==> src/rtl/bcd_counter_display_pkg.sv <==
// Shared constants for the BCD counter / 7-segment display block.
// Holds the BCD digit width, the active-low segment patterns {g,f,e,d,c,b,a},
// and the per-digit increment/decrement helpers used by the counter chain.
package bcd_counter_display_pkg;

   localparam int BCD_W      = 4;
   localparam int NUM_DIGITS = 4;

   localparam logic [BCD_W-1:0] BCD_MAX = 4'd9;

   // Active-low segment patterns, bit order {g,f,e,d,c,b,a}
   localparam logic [6:0] SEG_0     = 7'b1000000;
   localparam logic [6:0] SEG_1     = 7'b1111001;
   localparam logic [6:0] SEG_2     = 7'b0100100;
   localparam logic [6:0] SEG_3     = 7'b0110000;
   localparam logic [6:0] SEG_4     = 7'b0011001;
   localparam logic [6:0] SEG_5     = 7'b0010010;
   localparam logic [6:0] SEG_6     = 7'b0000010;
   localparam logic [6:0] SEG_7     = 7'b1111000;
   localparam logic [6:0] SEG_8     = 7'b0000000;
   localparam logic [6:0] SEG_9     = 7'b0010000;
   localparam logic [6:0] SEG_BLANK = 7'b1111111;

   // Next value of one BCD digit given the carry/borrow coming into it.
   function automatic logic [BCD_W-1:0] bcd_digit_next(
      input logic [BCD_W-1:0] d,
      input logic             up_dir,
      input logic             cin
   );
      logic [BCD_W-1:0] r;
      r = d;
      if (cin) begin
         if (up_dir) r = (d >= BCD_MAX) ? '0 : d + 1'b1;
         else        r = (d == '0) ? BCD_MAX : d - 1'b1;
      end
      return r;
   endfunction

   // True when this digit rolls over (9->0 up, 0->9 down) and must
   // propagate a carry/borrow into the next digit.
   function automatic logic bcd_digit_wraps(
      input logic [BCD_W-1:0] d,
      input logic             up_dir
   );
      return up_dir ? (d >= BCD_MAX) : (d == '0);
   endfunction

endpackage

==> src/rtl/bcd_counter_display_seg7_decoder.sv <==
// seg7_decoder: BCD digit to active-low 7-segment pattern {g,f,e,d,c,b,a}.
// Purely combinational, zero latency; no flow control.
// Ports: i_digit (4-bit BCD in), o_seg (7-bit active-low segments; blank on non-BCD input).
module seg7_decoder
   import bcd_counter_display_pkg::*;
(
   input  logic [BCD_W-1:0] i_digit,
   output logic [6:0]       o_seg
);

   always_comb begin
      o_seg = SEG_BLANK;
      case (i_digit)
         4'd0:    o_seg = SEG_0;
         4'd1:    o_seg = SEG_1;
         4'd2:    o_seg = SEG_2;
         4'd3:    o_seg = SEG_3;
         4'd4:    o_seg = SEG_4;
         4'd5:    o_seg = SEG_5;
         4'd6:    o_seg = SEG_6;
         4'd7:    o_seg = SEG_7;
         4'd8:    o_seg = SEG_8;
         4'd9:    o_seg = SEG_9;
         default: o_seg = SEG_BLANK;
      endcase
   end

endmodule

==> src/rtl/bcd_counter_display.sv <==
// bcd_counter_display: 4-digit up/down BCD counter stepped by rising edges of
// tick_in, with a time-multiplexed active-low 7-segment display driver.
// Latency: count updates on the clk edge that samples the tick_in rise; display is combinational.
// No backpressure: every detected rise is consumed (or dropped when en=0).
// Ports: clk, rst (async, active-high), tick_in (divided square wave, data only),
//        en (count enable), up (1=inc, 0=dec), clr (sync clear, beats step),
//        count[15:0] (BCD, [3:0]=ones), step (rise pulse), an[3:0], seg[6:0], dp.
module bcd_counter_display
   import bcd_counter_display_pkg::*;
#(
   parameter int REFRESH_BITS = 17
)
(
   input  logic        clk,
   input  logic        rst,
   input  logic        tick_in,
   input  logic        en,
   input  logic        up,
   input  logic        clr,
   output logic [15:0] count,
   output logic        step,
   output logic [3:0]  an,
   output logic [6:0]  seg,
   output logic        dp
);

   logic                    r_tick_d;
   logic [15:0]             r_count;
   logic [REFRESH_BITS-1:0] r_refresh;

   logic                    w_c1;
   logic                    w_c2;
   logic                    w_c3;
   logic [15:0]             w_count_nxt;
   logic [1:0]              w_sel;
   logic [BCD_W-1:0]        w_digit;

   // Rising-edge detect on the divider output; tick_in is never used as a clock.
   assign step = tick_in & ~r_tick_d;

   // Ripple carry/borrow: a digit moves only if every lower digit wraps.
   assign w_c1 = bcd_digit_wraps(r_count[3:0], up);
   assign w_c2 = w_c1 & bcd_digit_wraps(r_count[7:4], up);
   assign w_c3 = w_c2 & bcd_digit_wraps(r_count[11:8], up);

   assign w_count_nxt = {
      bcd_digit_next(r_count[15:12], up, w_c3),
      bcd_digit_next(r_count[11:8],  up, w_c2),
      bcd_digit_next(r_count[7:4],   up, w_c1),
      bcd_digit_next(r_count[3:0],   up, 1'b1)
   };

   always_ff @(posedge clk or posedge rst) begin
      if (rst) begin
         r_tick_d  <= 1'b0;
         r_count   <= '0;
         r_refresh <= '0;
      end else begin
         r_tick_d  <= tick_in;
         r_refresh <= r_refresh + 1'b1;
         if (clr)              r_count <= '0;
         else if (step && en)  r_count <= w_count_nxt;
      end
   end

   assign count = r_count;
   assign dp    = 1'b1;

   // Top two refresh bits pick the digit being driven.
   assign w_sel = r_refresh[REFRESH_BITS-1 -: 2];

   always_comb begin
      an      = 4'b1110;
      w_digit = r_count[3:0];
      case (w_sel)
         2'd1: begin
            an      = 4'b1101;
            w_digit = r_count[7:4];
         end
         2'd2: begin
            an      = 4'b1011;
            w_digit = r_count[11:8];
         end
         2'd3: begin
            an      = 4'b0111;
            w_digit = r_count[15:12];
         end
         default: begin
            an      = 4'b1110;
            w_digit = r_count[3:0];
         end
      endcase
   end

   seg7_decoder u_seg7_decoder (
      .i_digit (w_digit),
      .o_seg   (seg)
   );

endmodule

==> config.mk <==
export PLATFORM = ihp-sg13g2
export DESIGN_NAME = bcd_counter_display
export DESIGN_NICKNAME = d
export VERILOG_FILES = /design/src/rtl/bcd_counter_display_pkg.sv /design/src/rtl/bcd_counter_display_seg7_decoder.sv /design/src/rtl/bcd_counter_display.sv
export SDC_FILE = /design/constraint.sdc
export NUM_CORES = 1
export LEC_CHECK = 0
export BUFFER_PORTS_ARGS = -buffer_cell sg13g2_buf_2
export CAP_MARGIN = 25
export CORE_MARGIN = 30
export CORE_UTILIZATION = 40
export CTS_CLUSTER_SIZE = 5
export DETAILED_ROUTE_END_ITERATION = 6
export PLACE_DENSITY = 0.63
export SLEW_MARGIN = 20
export SYNTH_ARGS = -nofsm -noshare
export SYNTH_HDL_FRONTEND = slang
export SYNTH_SLANG_ARGS = --single-unit
export TNS_END_PERCENT = 1
==> constraint.sdc <==
create_clock -name clk -period 2.5 [get_ports clk]
set_input_delay 0.5 -clock clk [delete_from_list [all_inputs] [get_ports clk]]
set_output_delay 0.5 -clock clk [all_outputs]
set_load 0.005 [all_outputs]
==> flow_metrics.tcl, run 1 <==
set metrics [dict create \
    cp_max_fo 7 \
    final-setup-viol-count 0 \
    cts_resized 0 \
    postSynthAreaPerCell_um2 15.07 \
    globalRoutemetal3Util_pct 6.813 \
    cts_root_buf "sg13g2_buf_4" \
    synth_sequential_area_ratio_pct 40.34 \
    layout.cells.non_filler 332 \
    end_kind "output pin" \
    antenna_found_initial 0 \
    grt.metal4_usage_pct 0 \
    final_cell_mix "34 x sg13g2_dfrbpq_1, 33 x sg13g2_buf_2, 31 x sg13g2_buf_1, 22 x sg13g2_a21oi_1, 22 x sg13g2_o21ai_1" \
    global_route.overflow_total 0 \
    die_y_um 161.6 \
    pins_over_their_fanout_limit 0 \
    cellLeakagePower_nw 347.1 \
    worstPathArrival_ns 1.53 \
    post-cts-setup-buffer-count 0 \
    first_global_vias 2104 \
    fin_crit_sh_pct 81.14 \
    num_vias 2119 \
    initial_utilization_pct 41.49 \
    cts.sinks 34 \
    dieWidth_um 161.6 \
    dp_hpwl_um 6295 \
    run_status "complete, no violations" \
    proportion_of_layout_cells_with_a_drive_suffix_above_1_pct 13.86 \
    area_delta_synth_final_pct 11.77 \
    n_fill_cell 627 \
    rsz_0062_raised_after_global_routing "false" \
    cap_viol_max_count 0 \
    tritoncts.num_buffers 9 \
    htreeDepth 3 \
    final_worst_clock_skew_ns 0.004962 \
    syn-cell-area_mm2 0.004130 \
    post-route-drc-count 0 \
    first_pass_grt_wire_length_um 12900 \
    synthesis.yosys.warnings 1 \
    finalWirelength_um 8166 \
    post_synth_inst_count 274 \
    tritoncts_clock_tree "done" \
    ioPinCount 35 \
    pin_count_of_the_biggest_net_entering_global_routing 9 \
    fmaxAchievable_mhz 493.0 \
    worst-setup-path-type "flop to output pin" \
    die_area_mm2 0.02612 \
    timing.critical_path.from_type "flop" \
    dpl.cell_count 317 \
    port-buffer-count 33 \
    drtAntennaViolNets 0 \
    timing.final.hold_violations 0 \
    starting_drc_count_in_detailed_routing 125 \
    post_cts_hold_buffer_count 0 \
    worst-endpoint-required_ns 2.00 \
    clk_pin_slew_ns 0.04 \
    ir_worst_vdd_mv 3.809 \
    grt-busiest-layer "Metal2" \
    hold_path.class "flop to flop" \
    grt_usage_pct 4.344 \
    slew_at_the_pin_with_the_worst_max_slew_slack_ns 0.4662 \
    layout.cells.most_common "sg13g2_dfrbpq_1" \
    yosys_cell_types 34 \
    totalNegativeSetupSlack_ns 0 \
    core.rowCount 26 \
    post-route-min-period_ns 2.029 \
    dpl_worst_slack_ns 0.5803 \
    wirelength_per_cell_um 24.60 \
    synth-seq-cells 34 \
    synth_ff_type "sg13g2_dfrbpq_1" \
    drt_pass1_iterations 4 \
    place_congestion 0.5053 \
    postSynthNetCount 280 \
    tapcell.inserted 0 \
    via_per_inst 6.383 \
    finalMaxSlewViolations 0 \
    core-area_mm2 0.009954 \
    max-clock-path-buffers 2 \
    power_density_mw_per_mm2 238.6 \
    timing.slew.headroom_pct 81.41 \
    global_route_metal2_usage_pct 11.03 \
    worst_skew_pair.late_latency_ns 0.23 \
    antennaDiodeCount 0 \
    num-nets-final 334 \
    setup_ws_ns 0.4714 \
    fin_hold_ws_ns 0.2788 \
]
==> registers in the layout, indices dropped and copies added, names as in the netlist <==
register and count:
r_refresh 17, count 16, r_tick_d 1
==> final timing paths <==
path / start / endpoint / slack (ns) / depth (start not counted)
min in group asynchronous: rst / r_refresh[8]$_DFF_PP0_ / 0.60 / 2
worst min register to register: r_refresh[9]$_DFF_PP0_ / r_refresh[9]$_DFF_PP0_ / 0.28 / 1
worst min-delay path: r_refresh[9]$_DFF_PP0_ / r_refresh[9]$_DFF_PP0_ / 0.28 / 1
max in group asynchronous: rst / count[7]$_DFFE_PP0P_ / 1.41 / 4
worst max-delay path: r_refresh[16]$_DFF_PP0_ / seg[3] / 0.47 / 7
worst max register to register: count[5]$_DFFE_PP0P_ / count[14]$_DFFE_PP0P_ / 0.94 / 6
==> worst max-delay path, stage by stage (launching register included) <==
cell             delay, ns
sg13g2_dfrbpq_1       0.24
sg13g2_buf_1          0.21
sg13g2_mux4_1         0.36
sg13g2_nor2_1         0.18
sg13g2_inv_1          0.08
sg13g2_nand2_1        0.06
sg13g2_nand3_1        0.08
sg13g2_buf_2          0.09
==> through the flow <==
stage | cell area [µm²] | util, % | total power [W]
floorplan | 4130 | - | 0.0008052
global placement | 4453 | 44.73 | 0.0008308
detailed placement | 4453 | 44.73 | 0.0008318
CTS | 4616 | 46.37 | 0.001115
global route | 4616 | 46.37 | 0.001147
finish | 4616 | 46.37 | 0.001101
==> cell usage after synthesis (5+ instances only) <==
library cell,number,share of area [%]
sg13g2_dfrbpq_1,34,40
sg13g2_a21oi_1,22,4.8
sg13g2_o21ai_1,22,4.8
sg13g2_nor3_1,20,4.4
sg13g2_nand2_1,17,3.0
sg13g2_xnor2_1,17,6.0
sg13g2_inv_1,15,2.0
sg13g2_buf_1,13,2.3
sg13g2_nor2_1,13,2.3
sg13g2_nand3_1,12,2.6
sg13g2_and2_1,10,2.2
sg13g2_nand2b_1,7,1.5
sg13g2_nor2b_1,7,1.5
sg13g2_a21o_1,6,1.8
sg13g2_a22oi_1,5,1.3
sg13g2_buf_2,5,1.1
sg13g2_nand4_1,5,1.3
sg13g2_nor4_1,5,1.3
sg13g2_or3_1,5,1.5
sg13g2_xor2_1,5,1.8
==> report_power, final <==
| group | internal, W | switching [W] |
|---|---|---|
| Sequential | 0.000735 | 0.00000454 |
| Clock | 0.000139 | 0.000140 |
| Combinational | 0.0000335 | 0.0000494 |
==> cell type report <==
type	instances	area, µm²	area share (%)
Sequential cell	34	1666	36.08
Clock inverter	6	32.66	0.7075
Tie cell	1	7.258	0.1572
Multi-Input combinational cell	203	2174	47.09
Timing Repair Buffer	64	524.4	11.36
Clock buffer	9	130.6	2.830
Inverter	15	81.65	1.769
==> layer usage <==
metal   part of all wire [%]  wire length [µm]
Metal5                     0                 0
Metal4                   2.5               201
Metal3                    44              3573
Metal2                    54              4391
==> kinds of logic after synthesis <==
logic type	count (synthesis)	share of synthesized area (%)
AOI/OAI and AO/OA	58	13.88
xor gates and xnor gates	22	7.733
other	1	0.1758
muxes	5	4.130
DFF	34	40.34
buffers and inverters	36	6.854
and+or+nand+nor	118	26.89
Note: power is estimated with default switching activity, not from simulation.
==> inputs of run 2 (changes only) <==
Settings changed: ABC_AREA set to 1, PLACE_DENSITY 0.63 to 0.64.
Clock period 2.5 ns to 2.1 ns, I/O delays scaled along.
==> run 2 against run 1 <==
Effect of this change:
- cell area fell by 10%
- routed wire length fell by 11%
- synthesized area fell by 11%
- via count fell by 12%
- core utilization fell by 0.11 points
- critical path type unchanged
- largest cell class unchanged
- highest routed layer unchanged
==> flow_metrics.tcl, run 2 <==
set metrics [dict create \
    ir_worst_vdd_mv 4.510 \
    antenna_found_initial 0 \
    total_area_of_multi_input_combinational_cells_mm2 0.001713 \
    initial_utilization_pct 40.71 \
    global_route.overflow_total 0 \
    htreeDepth 3 \
    final_worst_clock_skew_ns 0.005369 \
    core.rowCount 25 \
    place_area_mm2 0.003992 \
    max-clock-path-buffers 2 \
    finalWirelength_um 7291 \
    timing.critical_path.from_type "flop" \
    synth_ff_type "sg13g2_dfrbpq_1" \
    pin_count_of_the_biggest_net_entering_global_routing 9 \
    top_register "r_refresh" \
    dieWidth_um 155.6 \
    tapcell.inserted 0 \
    tritoncts_clock_tree "done" \
    synthesis.yosys.warnings 1 \
    slew_at_the_pin_with_the_worst_max_slew_slack_ns 0.2649 \
    die_y_um 155.6 \
    worst-setup-path-type "flop to output pin" \
    core-area_mm2 0.008981 \
    post_cts_hold_buffer_count 0 \
    post-cts-setup-buffer-count 0 \
    power_density_mw_per_mm2 370.7 \
    synth_most_common_cell "sg13g2_inv_1" \
    starting_drc_count_in_detailed_routing 131 \
    final_cell_mix "53 x sg13g2_inv_1, 35 x sg13g2_nand2_1, 34 x sg13g2_dfrbpq_1, 33 x sg13g2_buf_2, 31 x sg13g2_nor2_1" \
    cts.sinks 34 \
    post-synth-top-area-fraction_pct 45.56 \
    largest_area_contributor_in_the_synthesized_netlist "sg13g2_dfrbpq_1" \
    num-nets-final 324 \
    layout.cells.most_common "sg13g2_inv_1" \
    end_kind "output pin" \
    startpoint_of_the_most_critical_hold_path "r_refresh[1]$_DFF_PP0_" \
    timing.slew.headroom_pct 89.43 \
    final-setup-viol-count 0 \
    post-route-min-period_ns 1.830 \
    postSynthNetCount 275 \
    rsz_0062_raised_after_global_routing "false" \
    syn-cell-area_mm2 0.003656 \
    cp_startpoint "r_refresh[15]$_DFF_PP0_" \
    n_fill_cell 563 \
    finish.instance_area_mm2 0.004155 \
    yosys_cell_types 22 \
    tritoncts.num_buffers 9 \
    place_congestion 0.5142 \
    synthTopCellsByCount "47 x sg13g2_inv_1, 35 x sg13g2_nand2_1, 34 x sg13g2_dfrbpq_1" \
    pins_over_their_fanout_limit 0 \
    run_status "complete, no violations" \
    drt_pass1_iterations 4 \
    antennaDiodeCount 0 \
    cts_root_buf "sg13g2_buf_4" \
    setup_ws_ns 0.2699 \
    hold_path.class "flop to flop" \
    critical_path.reg2reg.startpoint "r_refresh[0]$_DFF_PP0_" \
    timing.final.hold_violations 0 \
    layout.area.seq_mm2 0.001666 \
    dpl_worst_slack_ns 0.3976 \
    netlist_top_cells_area "sg13g2_dfrbpq_1 46%, sg13g2_inv_1 7.0%, sg13g2_nand2_1 6.9%, sg13g2_o21ai_1 6.9%, sg13g2_nor2_1 6.2%" \
    cellLeakagePower_nw 315.3 \
    worst-endpoint-required_ns 1.68 \
    cp_max_fo 6 \
    post_synth_inst_count 269 \
    finalMaxSlewViolations 0 \
    ioPinCount 35 \
    synth-seq-cells 34 \
    postSynthAreaPerCell_um2 13.59 \
    synth_sequential_area_ratio_pct 45.56 \
    proportion_of_layout_cells_with_a_drive_suffix_above_1_pct 14.91 \
    port-buffer-count 33 \
    grt_usage_pct 4.234 \
    totalNegativeSetupSlack_ns 0 \
    via_per_inst 5.776 \
    die_area_mm2 0.02421 \
    post-route-drc-count 0 \
    fin_hold_ws_ns 0.2829 \
    first_pass_grt_wire_length_um 11380 \
    finish.utilization_pct 46.26 \
    fmaxAchievable_mhz 546.4 \
    worstPathArrival_ns 1.41 \
    largest_register_ff_count 17 \
    wirelength_per_cell_um 22.64 \
    cap_viol_max_count 0 \
    num_vias 1860 \
    clk_pin_slew_ns 0.04 \
    fin_crit_sh_pct 87.15 \
    cts_resized 0 \
    drtAntennaViolNets 0 \
    worst_skew_pair.late_latency_ns 0.22 \
    first_global_vias 1833 \
    area_delta_synth_final_pct 13.65 \
    dp_hpwl_um 5794 \
]
## run 2: cell count changes in the layout (fill, tap and decap cells not counted), sizes merged, moves of 6 or more
cell	before	now
and2	10	2
nor3	21	6
o21ai	22	28
nor2	14	31
inv	21	53
nand2	17	38
nand3	12	20
buf	73	49
## run 2: per-layer routing
metal   vias up  wire length (µm)  track usage (%)  share of wire [%]
Metal1     1003                 -                -                  -
Metal2      817              3714            10.05                 51
Metal3       40              3402            7.192                 47
Metal4        0               174                0                2.4
Metal5        -                 0                0                  0
## run 2: kinds of logic after synthesis
logic type	after synthesis	share of synthesized area, %
other	1	0.1985
DFF	34	45.56
buffers and inverters	49	7.395
and+or+nand+nor	110	25.06
AOI/OAI and AO/OA	59	15.43
xor gates and xnor gates	16	6.353
## run 2: power by group
group / internal (W) / total [W] / switching (W)
logic: 0.000118 / 0.000272 / 0.000154
clock network: 0.000165 / 0.000322 / 0.000156
registers: 0.000912 / 0.000947 / 0.0000350
total: 0.00119 / 0.00154 / 0.000345
## run 2: final timing paths
| check | cells past startpoint | to | slack [ns] |
|---|---|---|---|
| worst max-delay path | 9 | seg[3] | 0.27 |
| worst min-delay path | 1 | r_refresh[1]$_DFF_PP0_ | 0.28 |
| worst max register to register | 8 | r_refresh[15]$_DFF_PP0_ | 0.47 |
| worst min register to register | 1 | r_refresh[1]$_DFF_PP0_ | 0.28 |
| max in group asynchronous | 3 | count[9]$_DFFE_PP0P_ | 1.22 |
| min in group asynchronous | 2 | r_refresh[11]$_DFF_PP0_ | 0.55 |
## run 2: layout make-up
| cell class | instances | area share, % |
|---|---|---|
| Clock buffer | 9 | 3.144 |
| Clock inverter | 6 | 0.7860 |
| Inverter | 47 | 6.157 |
| Multi-Input combinational cell | 185 | 41.22 |
| Sequential cell | 34 | 40.09 |
| Tie cell | 1 | 0.1747 |
| Timing Repair Buffer | 40 | 8.428 |
## run 2: worst max-delay path, cell delays in order, from the launching register on
cell and delay (ns):
sg13g2_dfrbpq_1 0.23, sg13g2_inv_1 0.05, sg13g2_nor2_1 0.20, sg13g2_a22oi_1 0.13, sg13g2_and2_1 0.12, sg13g2_inv_1 0.08
sg13g2_o21ai_1 0.11, sg13g2_xnor2_1 0.12, sg13g2_nand2b_1 0.09, sg13g2_buf_2 0.08
## run 2: through the flow
step	total power (W)	instances
2_1_floorplan	0.001116	269
3_3_place_gp	0.001227	307
3_5_place_dp	0.001233	307
4_1_cts	0.001558	322
5_1_grt	0.001620	322
6_report	0.001540	322
==> inputs of run 3 (changes only) <==
Settings changed: SYNTH_HIERARCHICAL set to 1.
==> run 3 against run 2 <==
Effect of this change:
- non-clock buffer count down 1
- die area is 0.58% higher
- via count fell by 1.6%
- fmax increased by 3.0%
- sequential power decreased by 3.9%
- critical endpoint is now seg[6]
- sequential share of layout area is 0.24 points lower
- setup slack improved by 0.054 ns
- clock power barely moved
- combinational power is 50% lower
==> flow_metrics.tcl, run 3 <==
set metrics [dict create \
    run_status "complete, no violations" \
    area_delta_synth_final_pct 13.27 \
    synth-seq-cells 34 \
    antennaDiodeCount 0 \
    end_kind "output pin" \
    place_congestion 0.4755 \
    num_vias 1830 \
    switching_share_pct 19.08 \
    synth_ff_type "sg13g2_dfrbpq_1" \
    hold_path.class "flop to flop" \
    netlist_top_cells_area "sg13g2_dfrbpq_1 45%, sg13g2_nand2_1 10%, sg13g2_inv_1 6.5%, sg13g2_o21ai_1 6.1%, sg13g2_nand3_1 4.9%" \
    ioPinCount 35 \
    power_density_mw_per_mm2 328.3 \
    fmaxAchievable_mhz 563.0 \
    cp_slowest_cell "sg13g2_dfrbpq_1" \
    postSynthAreaPerCell_um2 13.57 \
    drt_pass1_iterations 4 \
    drtAntennaViolNets 0 \
    final_worst_clock_skew_ns 0.008728 \
    switchingPower_w 0.0002619 \
    largest_area_contributor_in_the_synthesized_netlist "sg13g2_dfrbpq_1" \
    crit_path_cell_trace "inv_1, nor2_1, a22oi_1, nand2_1, nand2_2, nand2_2, nand3_1, nand2_1, buf_2" \
    largest_register_ff_count 17 \
    cts_resized 0 \
    timing.critical_path.from_type "flop" \
    synth_sequential_area_ratio_pct 45.14 \
    rrSetupSlack_ns 0.44 \
    p_int_w 0.001110 \
    layout.cells.most_common "sg13g2_nand2_1" \
    cellLeakagePower_nw 313.0 \
    num-nets-final 326 \
    synthTopCellsByCount "51 x sg13g2_nand2_1, 44 x sg13g2_inv_1, 34 x sg13g2_dfrbpq_1" \
    core.rowCount 25 \
    slew_at_the_pin_with_the_worst_max_slew_slack_ns 0.2633 \
    worst_skew_pair.late_latency_ns 0.23 \
    seq_power_share_pct 66.3 \
    clk_pin_slew_ns 0.04 \
    fin_crit_sh_pct 84.59 \
    rsz_0062_raised_after_global_routing "false" \
    global_route.overflow_total 0 \
    post_synth_inst_count 272 \
    pins_over_their_fanout_limit 0 \
    timing.final.hold_violations 0 \
    synthesis.yosys.warnings 4 \
    grt.metal4_usage_pct 0 \
    top_register "r_refresh" \
    via_per_inst 5.648 \
    cap_viol_max_count 0 \
    largest_delay_share_family_worst_path "simple AND/OR/NAND/NOR gates" \
    starting_drc_count_in_detailed_routing 61 \
    max-clock-path-buffers 2 \
    yosys_cell_types 26 \
    first_pass_grt_wire_length_um 10850 \
    post-cts-setup-buffer-count 0 \
    port-buffer-count 33 \
    post-route-min-period_ns 1.776 \
    globalRoutemetal3Util_pct 6.285 \
    final-setup-viol-count 0 \
    htreeDepth 3 \
    syn-cell-area_mm2 0.003690 \
    die_area_mm2 0.02435 \
    finalMaxSlewViolations 0 \
    timing.slew.headroom_pct 89.50 \
    worst-endpoint-required_ns 1.68 \
    global_route_metal2_usage_pct 10.18 \
    worst-setup-path-type "flop to output pin" \
    n_fill_cell 577 \
    tritoncts.num_buffers 9 \
    post-route-drc-count 0 \
    pin_count_of_the_biggest_net_entering_global_routing 9 \
    dp_hpwl_um 5531 \
    tapcell.inserted 0 \
    grt-busiest-layer "Metal2" \
    first_global_vias 1793 \
    totalNegativeSetupSlack_ns 0 \
    synth_most_common_cell "sg13g2_nand2_1" \
    post-synth-top-area-fraction_pct 45.14 \
    die_y_um 156.1 \
    cp.buffers_inverters 2 \
    initial_utilization_pct 40.88 \
    grt_usage_pct 4.007 \
    dieWidth_um 156.1 \
    post_cts_hold_buffer_count 0 \
    proportion_of_layout_cells_with_a_drive_suffix_above_1_pct 17.59 \
    postSynthNetCount 278 \
    antenna_found_initial 0 \
    ir_worst_vdd_mv 2.246 \
    worstPathArrival_ns 1.36 \
    cts.sinks 34 \
    power.clock.fraction_pct 23.7 \
    finish.utilization_pct 46.31 \
    cp_slowest_stage_delay_ns 0.24 \
    cts_root_buf "sg13g2_buf_4" \
    wirelength_per_cell_um 21.55 \
    cp_max_fo 6 \
    final_cell_mix "51 x sg13g2_nand2_1, 50 x sg13g2_inv_1, 34 x sg13g2_dfrbpq_1, 33 x sg13g2_buf_2, 25 x sg13g2_o21ai_1" \
    tritoncts_clock_tree "done" \
    comb_power_share_pct 10.0 \
    core-area_mm2 0.009027 \
    finalWirelength_um 6982 \
]
run 3: changes by cell type after synthesis, moves of 3 or more:
cell,change
sg13g2_nand2_2,+4
sg13g2_nor2_1,-7
sg13g2_inv_1,-3
sg13g2_o21ai_1,-3
sg13g2_nand2_1,+16
sg13g2_a21oi_1,-4
run 3: per-layer routing:
metal	vias to the layer above	wire (µm)
Metal1	1001	-
Metal2	811	3784
Metal3	18	3083
Metal4	0	114
Metal5	-	0
run 3: cells by family after synthesis:
logic type | Yosys count | share of synthesized area, %
DFF | 34 | 45.14
xor gates and xnor gates | 15 | 5.900
and+or+nand+nor | 121 | 27.34
buffers and inverters | 49 | 7.621
muxes | 1 | 0.4917
other | 1 | 0.1967
AOI/OAI and AO/OA | 51 | 13.32
run 3: final timing paths:
check                                          endpoint               startpoint  depth (start not counted)
worst max register to register  r_refresh[16]$_DFF_PP0_   r_refresh[0]$_DFF_PP0_                          9
worst min register to register   r_refresh[0]$_DFF_PP0_   r_refresh[0]$_DFF_PP0_                          1
worst max-delay path                             seg[6]  r_refresh[15]$_DFF_PP0_                          9
worst min-delay path             r_refresh[0]$_DFF_PP0_   r_refresh[0]$_DFF_PP0_                          1
min in group asynchronous        r_refresh[4]$_DFF_PP0_                      rst                          2
max in group asynchronous        r_refresh[5]$_DFF_PP0_                      rst                          3
run 3: area by class of cell:
type,instances,area [µm²],share of cell area [%]
Clock buffer,9,130.6,3.125
Clock inverter,6,32.66,0.7812
Inverter,47,264.9,6.337
Multi-Input combinational cell,188,1736,41.54
Sequential cell,34,1666,39.84
Tie cell,1,7.258,0.1736
Timing Repair Buffer,39,342.9,8.203
run 3: power groups by stage:
stage	Clock (W)	Sequential, W	Combinational (W)
finish	0.000325	0.000910	0.000137
global route	0.000360	0.000913	0.000156
CTS	0.000337	0.000911	0.000138
detailed placement	0	0.000921	0.000138
global placement	0	0.000920	0.000137
floorplan	0	0.000916	0.0000899
run 3: worst register-to-register path, delay by kind of cell (launching register included):
| family | cells | stage delay (ns) |
|---|---|---|
| DFF | 1 | 0.21 |
| and+or+nand+nor | 9 | 1.33 |
run 3: per-stage QoR:
step | hold slack (ns) | total power (W) | setup WS [ns] | cells | instance area (µm²)
floorplan | 0.2580 | 0.001006 | 0.6025 | 272 | 3690
global placement | 0.2709 | 0.001058 | 0.5192 | 309 | 4017
detailed placement | 0.2736 | 0.001059 | 0.4251 | 309 | 4017
CTS | 0.2824 | 0.001386 | 0.2973 | 324 | 4180
global route | 0.2698 | 0.001429 | 0.1697 | 324 | 4180
finish | 0.2793 | 0.001372 | 0.3237 | 324 | 4180
